--- src/rtl/fibo_capture_fifo.sv ---
// Capture FIFO behind the Fibonacci generator, drained over valid/ready.
// Define FIBO_CHK_EN to build the f[n] = f[n-1] + f[n-2] recurrence checker.
module fibo_capture_fifo #(
  parameter int W     = 4,
  parameter int DEPTH = 8,
  parameter int CNT_W = 8
) (
  input  logic                     clk,
  input  logic                     reset,
  input  logic                     capture_en,
  input  logic [W-1:0]             fibo_in,
  output logic [W-1:0]             out_data,
  output logic                     out_valid,
  input  logic                     out_ready,
  output logic [$clog2(DEPTH):0]   fifo_count,
  output logic [CNT_W-1:0]         term_count,
  output logic                     drop_flag,
  output logic                     seq_err
);

  localparam int AW = $clog2(DEPTH);
  localparam int CW = AW + 1;

  typedef enum logic [1:0] {
    IDLE,
    PRIME1,
    PRIME2,
    RUN
  } state_t;

  state_t state;
  state_t state_nx;

  logic [W-1:0]  mem [DEPTH];
  logic [AW-1:0] wr_ptr;
  logic [AW-1:0] rd_ptr;
  logic [CW-1:0] count;
  logic          pop;
  logic          push;

  always_ff @(posedge clk) begin
    if (reset) state <= IDLE;
    else       state <= state_nx;
  end

  always_comb begin
    state_nx = IDLE;
    if (capture_en) begin
      unique case (state)
        IDLE:    state_nx = PRIME1;
        PRIME1:  state_nx = PRIME2;
        PRIME2:  state_nx = RUN;
        RUN:     state_nx = RUN;
        default: state_nx = IDLE;
      endcase
    end
  end

  // A full FIFO still accepts when the head leaves in the same cycle.
  assign out_valid  = (count != '0);
  assign pop        = out_valid & out_ready;
  assign push       = capture_en & ((count < CW'(DEPTH)) | pop);
  assign out_data   = out_valid ? mem[rd_ptr] : '0;
  assign fifo_count = count;

  always_ff @(posedge clk) begin
    if (!reset && push) mem[wr_ptr] <= fibo_in;
  end

  always_ff @(posedge clk) begin
    if (reset) begin
      wr_ptr     <= '0;
      rd_ptr     <= '0;
      count      <= '0;
      term_count <= '0;
      drop_flag  <= 1'b0;
    end else begin
      if (push) wr_ptr <= wr_ptr + AW'(1);
      if (pop)  rd_ptr <= rd_ptr + AW'(1);
      unique case ({push, pop})
        2'b10:   count <= count + CW'(1);
        2'b01:   count <= count - CW'(1);
        default: count <= count;
      endcase
      if (push && term_count != '1)
        term_count <= term_count + CNT_W'(1);
      if (capture_en && !push)
        drop_flag <= 1'b1;
    end
  end

`ifdef FIBO_CHK_EN
  logic [W-1:0] h1;
  logic [W-1:0] h2;
  logic [W-1:0] sum;
  logic         chk;

  // Sum is W bits wide so the carry drops, as in the generator's adder.
  assign sum = h1 + h2;
  assign chk = capture_en & ((state == PRIME2) | (state == RUN));

  always_ff @(posedge clk) begin
    if (reset) begin
      h1      <= '0;
      h2      <= '0;
      seq_err <= 1'b0;
    end else if (!capture_en) begin
      h1 <= '0;
      h2 <= '0;
    end else begin
      h1 <= fibo_in;
      h2 <= (state == IDLE) ? '0 : h1;
      if (chk && fibo_in != sum)
        seq_err <= 1'b1;
    end
  end
`else
  assign seq_err = 1'b0;
`endif

endmodule

--- config.mk ---
export PLATFORM = asap7
export DESIGN_NAME = fibo_capture_fifo
export DESIGN_NICKNAME = d
export VERILOG_FILES = /design/src/rtl/fibo_capture_fifo.sv
export SDC_FILE = /design/constraint.sdc
export NUM_CORES = 1
export LEC_CHECK = 0
export ABC_AREA = 1
export BUFFER_PORTS_ARGS = -buffer_cell BUFx4_ASAP7_75t_R
export CAP_MARGIN = 15
export CORE_ASPECT_RATIO = 0.6
export CORE_MARGIN = 1.5
export CORE_UTILIZATION = 60
export CORNER = BC
export CTS_BUF_LIST = BUFx4_ASAP7_75t_R BUFx8_ASAP7_75t_R BUFx16f_ASAP7_75t_R
export CTS_CLUSTER_DIAMETER = 25
export DETAILED_ROUTE_END_ITERATION = 12
export GPL_TIMING_DRIVEN = 0
export PLACE_DENSITY = 0.82
export SYNTH_ARGS = -nofsm -noshare
export SYNTH_HDL_FRONTEND = slang
export SYNTH_SLANG_ARGS = --single-unit
export TNS_END_PERCENT = 100
--- constraint.sdc ---
# times in ps, capacitances in fF
create_clock -name clk -period 260 [get_ports clk]
set_clock_uncertainty 15 [all_clocks]
set_input_delay 39 -clock clk [delete_from_list [all_inputs] [get_ports clk]]
set_output_delay 39 -clock clk [all_outputs]
set_load 2 [all_outputs]
==> flow_summary_export.csv, run 1 <==
group,metric,value,unit
status,outcome,"finished, final reports clean",
sta,fin_crit,254,ps
yosys,async_reset_ff_share,0,%
cts,numCtsBuffers,5,
setup_path,crit_arrival,200,ps
sta,fin_setup_tns,0,ps
route,dr.pass1.iters,4,
power,p_clk_share,15.9,%
cts,cts-root-buf,"BUFx4",
setup_path,start_kind,"flop",
yosys,ys_ff_latch,54,
setup_path,path_class,"flop to output pin",
route,wl_per_cell,1.83,um
cells_and_area,fin_util,72.1,%
route,wl_m3,334,um
route,vias_per_cell,6.91,
setup_path,endpoint_kind,"output pin",
sta,worst_slew_margin_rel,82.7,%
floorplan,dieArea,133,um2
floorplan,core-area,67.7,um2
cells_and_area,nets,382,
cells_and_area,seq_area,15.8,um2
cts,tritoncts,"done",
route,wl,768,um
yosys,syn-instance-count,334,
cts,cts.htree.levels,2,
grt,grt_max_degree,17,
place,place_area,46.9,um2
yosys,synthesis.nets,343,
route,drc,0,
floorplan,die_y,9.57,um
yosys,postSynthAreaPerCell,0.129,um2
hold_path,hold_depth,3,
grt,gr-usage-m4,2.49,%
route,m4_length,82,um
route,vias,2904,
route,postRouteAntennaNets,0,
run,maxCapViolations,0,
floorplan,die_w,13.9,um
yosys,ys.flop_type,"DFFHQNx1",
cells_and_area,multi_input_area,24.0,um2
power,peakVddDrop,14.9,mV
sta,fin_crit_sh,97.6,%
power,cellLeakagePower,32.3,nW
cts,cts_buffer_depth,2,
cts,clk_pin_slew_worst_paths,23,ps
cells_and_area,stdcell_area,48.8,um2
yosys,yosysUniqueCellTypes,26,
cells_and_area,final_common_cell,"DFFHQNx1",
power,p_seq_share,38.9,%
cells_and_area,area_growth,13.3,%
setup_path,cp_max_fo,8,
route,drt-m2-wl,336,um
yosys,syn_area,43.1,um2
grt,grt_pass1_vias,2666,
sta,setup_viol,0,
setup_path,rr_startpoint,"fifo_count[2]$_SDFFE_PP0P_",
place,hpwlAfterDp,596,um
sta,tightest_slew,55.4,ps
setup_path,r2r_cells,9,
hold_path,hold_class,"input pin to flop",
grt,use_m2,18.8,%
place,gp_congestion,0.511,
cells_and_area,final_cell_mix,"52 x DFFHQNx1, 39 x AO21x1, 30 x INVx1, 30 x BUFx4, 28 x NAND2x1",
setup_path,reg2reg_slack,46,ps
sta,rsz0062_at_grt,"no",
floorplan,rows,23,
route,drt_iter0_drc,45,
grt,grt_use_total,7.32,%
grt,grt_pass1_wl,1260,um
power,swShare,35.6,%
grt,overflow,0,
cts,cts.sinks,54,
cells_and_area,fillers,370,
yosys,seq_area_frac_synth,36.5,%
grt,busiest_layer,"M2",
cells_and_area,n_antenna_cell,0,
floorplan,ios,27,
place,io_buffers,24,
power,power_switching,440,uW
grt,use_m3,12.8,%
yosys,yosys_warnings,1,
setup_path,cp.required,206,ps
setup_path,crit_end,"out_data[2]",
setup_path,r2r-end,"fifo_count[2]$_SDFFE_PP0P_",
sta,max_clock_freq,3940,MHz
sta,drv_slew,0,
floorplan,start_util,63.6,%
power,powerDensity,25300,nW/um2
power,p_int,796,uW
power,combPwrFrac,45.3,%
cells_and_area,drive_gt1_share,34.8,%
cts,clock_latency,45,ps
sta,hold_viol_final,0,
## state kept, by name, summed over array words and instances, names as in the netlist, named ones only
name,flops
mem,32
term_count,8
fifo_count,4
wr_ptr,3
drop_flag,1
rd_ptr,3
## per-layer routing
metal  up-vias  share of wire [%]
M2        1534                 44
M7           -                  0
M3         171                 43
M5           0                2.0
M4          19                 11
M1        1180                  -
M6           0                  0
## how the worst min path moves through the flow
stage | from | to | slack [ps]
3_5_place_dp | term_count[6]$_SDFFE_PP0P_ | term_count[6]$_SDFFE_PP0P_ | 25
4_1_cts | capture_en | drop_flag$_SDFFE_PP0P_ | 4
2_1_floorplan | term_count[6]$_SDFFE_PP0P_ | term_count[6]$_SDFFE_PP0P_ | 22
5_1_grt | capture_en | drop_flag$_SDFFE_PP0P_ | 4
6_report | capture_en | drop_flag$_SDFFE_PP0P_ | 5
3_3_place_gp | term_count[6]$_SDFFE_PP0P_ | term_count[6]$_SDFFE_PP0P_ | 24
## power groups by stage
stage          Sequential [mW]  Clock (mW)  Combinational [mW]
2_1_floorplan            0.483           0               0.436
3_3_place_gp             0.491           0               0.532
3_5_place_dp             0.493           0               0.539
4_1_cts                  0.479       0.198               0.549
5_1_grt                  0.485       0.204               0.584
6_report                 0.481       0.196               0.560
## layout make-up
| class | instances | share of cell area (%) |
|---|---|---|
| Clock buffer | 7 | 1.91 |
| Tie cell | 1 | 0.0896 |
| Sequential cell | 54 | 32.3 |
| Timing Repair Buffer | 32 | 6.27 |
| Multi-Input combinational cell | 229 | 49.2 |
| Buffer | 15 | 3.88 |
| Clock inverter | 1 | 0.149 |
| Tap cell | 46 | 2.75 |
| Inverter | 35 | 3.43 |
## timing repair
| action | CTS | global route |
|---|---|---|
| endpoints found under the hold margin | 5 | 0 |
| cloned | 0 | 1 |
| setup buffers | 0 | 2 |
| hold buffers | 5 | 0 |
| resized for setup | 8 | 6 |
| setup endpoints to repair | 4 | 4 |
## cells in the mapped netlist (2+ instances only)
library cell / count / area, um2
AND2x2: 5 / 0.437
AND3x1: 23 / 2.01
AO21x1: 39 / 3.41
AO21x2: 10 / 1.02
AOI21x1: 11 / 1.28
BUFx2: 7 / 0.510
BUFx6f: 6 / 0.875
DFFHQNx1: 54 / 15.7
INVx1: 32 / 1.40
INVx2: 2 / 0.117
NAND2x1: 29 / 2.54
NAND2x2: 13 / 1.90
NOR2x1: 18 / 1.57
NOR2x2: 12 / 1.75
OA21x2: 18 / 1.84
OAI21x1: 25 / 2.92
OR3x1: 2 / 0.175
OR4x1: 13 / 1.33
XOR2x2: 8 / 1.28
## cell families (layout without fill, tap and decap cells)
group	count (synthesis)	after routing	share of synthesized area, %
and+or+nand+nor	117	117	27.9
AOI/OAI and AO/OA	103	103	24.3
DFF	54	54	36.5
buffers and inverters	50	90	7.75
xor gates and xnor gates	8	8	2.98
adders and majority gates	1	1	0.474
other	1	1	0.101
## critical path, stage by stage (launching register included)
cell,delay [ps]
DFFHQNx1,41
BUFx6f,17
INVx4,9
BUFx6f,14
AO21x1,13
AO21x1,13
AND3x1,19
NOR2x1,9
BUFx4,19
## stage by stage
step / setup WS (ps) / hold WS, ps / instances / total power, mW
after floorplan: 52.3 / 22.4 / 334 / 0.919
after global placement: 33.1 / 23.6 / 404 / 1.02
after detailed placement: 30.4 / 25.2 / 404 / 1.03
after CTS: 0.587 / 4.36 / 417 / 1.23
after global routing: 0.463 / 4.20 / 420 / 1.27
final: 6.34 / 5.10 / 420 / 1.24
Note: power is estimated with default switching activity, not from simulation.
==> inputs of run 2 (changes only) <==
- CORE_UTILIZATION: 60 -> 51
- PLACE_DENSITY: 0.82 -> 0.71
==> flow_summary_export.csv, run 2 (same netlist as run 1, synthesis figures left out) <==
group,metric,value,unit
place,placed_cells,408,
cts,cts_buffer_depth,2,
cts,clock_latency,44,ps
route,dr.pass1.iters,3,
sta,fin_crit_sh,97.8,%
cells_and_area,n_antenna_cell,0,
cells_and_area,area_growth,12.9,%
route,wl_per_cell,1.90,um
route,m4_length,78,um
route,drt_iter0_drc,60,
setup_path,endpoint_kind,"output pin",
sta,tightest_slew,58.4,ps
cells_and_area,stdcell_area,48.7,um2
setup_path,path_class,"flop to output pin",
setup_path,rr_startpoint,"fifo_count[2]$_SDFFE_PP0P_",
route,drt-m2-wl,362,um
cts,numCtsBuffers,5,
power,swShare,36.5,%
cells_and_area,largest_reg_flops,32,
cells_and_area,final_common_cell,"DFFHQNx1",
run,maxCapViolations,0,
power,p_total,1.21,mW
sta,holdWs,4.65,ps
setup_path,start_kind,"flop",
sta,worst_slew_margin_rel,81.8,%
setup_path,crit_arrival,200,ps
route,wl,801,um
hold_path,min_from,"capture_en",
route,drc,0,
floorplan,start_util,54.0,%
floorplan,dieArea,150,um2
cells_and_area,final_cell_mix,"52 x DFFHQNx1, 39 x AO21x1, 30 x INVx1, 28 x NAND2x1, 27 x BUFx4",
sta,setup_viol,0,
grt,grt_pass1_wl,1290,um
grt,overflow,0,
floorplan,ios,27,
power,p_int,768,uW
cells_and_area,fin_util,61.0,%
floorplan,rows,25,
grt,grt_pass1_vias,2670,
setup_path,cp_max_fo,8,
setup_path,cp.required,206,ps
place,hpwlAfterDp,619,um
cells_and_area,seq_area,15.8,um2
power,cellLeakagePower,32.0,nW
cells_and_area,drive_gt1_share,34.4,%
cts,tritoncts,"done",
power,power_switching,441,uW
power,p_clk_share,13.7,%
sta,hold_viol_final,0,
route,postRouteAntennaNets,0,
status,outcome,"finished, final reports clean",
grt,grt_use_total,6.66,%
cells_and_area,fin_cells,422,
route,vias_per_cell,6.91,
place,gp_congestion,0.534,
sta,max_clock_freq,3930,MHz
cts,clk_pin_slew_worst_paths,22,ps
cells_and_area,nets,381,
floorplan,die_y,10.1,um
cts,cts.sinks,54,
route,wl_m3,340,um
grt,grt_max_degree,16,
cts,cts-root-buf,"BUFx4",
place,place_area,47.0,um2
cells_and_area,multi_input_area,24.0,um2
floorplan,die_w,14.9,um
floorplan,core-area,79.8,um2
power,p_seq_share,39.7,%
power,peakVddDrop,4.74,mV
power,powerDensity,24800,nW/um2
power,combPwrFrac,46.6,%
cts,cts.htree.levels,2,
cells_and_area,fillers,451,
hold_path,hold_class,"input pin to flop",
sta,drv_slew,0,
route,vias,2914,
sta,fin_crit,254,ps
place,io_buffers,24,
cells_and_area,largest_register,"mem",
run 2: changes by cell type in the layout (fill, tap and decap cells not counted), sizes merged:
| cell | change |
|---|---|
| BUF | -2 |
run 2: power groups by stage:
stage | sequential [mW] | combinational, mW | clock (mW)
finish | 0.480 | 0.564 | 0.165
CTS | 0.478 | 0.551 | 0.169
global route | 0.484 | 0.588 | 0.175
floorplan | 0.483 | 0.436 | 0
global placement | 0.491 | 0.536 | 0
detailed placement | 0.491 | 0.540 | 0
run 2: cell type report:
type	instances	share of cell area, %
multi-input cells	229	49.4
flip-flops and latches	54	32.4
repair buffers	31	6.17
plain buffers	15	3.89
inverters	35	3.51
well taps	50	3.00
clock buffers	6	1.41
clock inverters	1	0.150
tie cells	1	0.0899
run 2: metrics by stage:
step	setup TNS, ps	setup WS (ps)
after floorplan	0	52.3
after global placement	0	29.8
after detailed placement	0	28.8
after CTS	0	0.244
after global routing	-0.0416	-0.0416
final	0	5.68
run 2: final timing paths:
check / slack (ps) / to / depth (start not counted)
setup / recovery: 6 / out_data[3] / 8
hold / removal: 5 / drop_flag$_SDFFE_PP0P_ / 3
setup reg to reg: 47 / fifo_count[2]$_SDFFE_PP0P_ / 9
hold reg to reg: 25 / term_count[6]$_SDFFE_PP0P_ / 1
run 2: critical path: stages (launching register included):
cell and delay [ps]:
DFFHQNx1 42, BUFx6f 17, INVx6 9, BUFx2 19, AO21x1 17, NAND2x1 10, OAI21x1 8, NOR2x1 9
BUFx4 19
run 2: repair_timing:
item,4_1_cts,5_1_grt
endpoints found under the hold margin,5,0
pin swaps,0,0
hold buffers,5,0
cloned,0,1
setup buffers,0,1
endpoints found under the setup margin,4,4
resized for setup,8,10
run 2: per-layer routing:
layer	GRT usage [%]	vias up	share of wire, %
M1	-	1177	-
M2	17.1	1556	45
M3	11.8	155	42
M4	2.09	26	9.7
M5	1.36	0	2.4
M6	0	0	0
M7	0	-	0
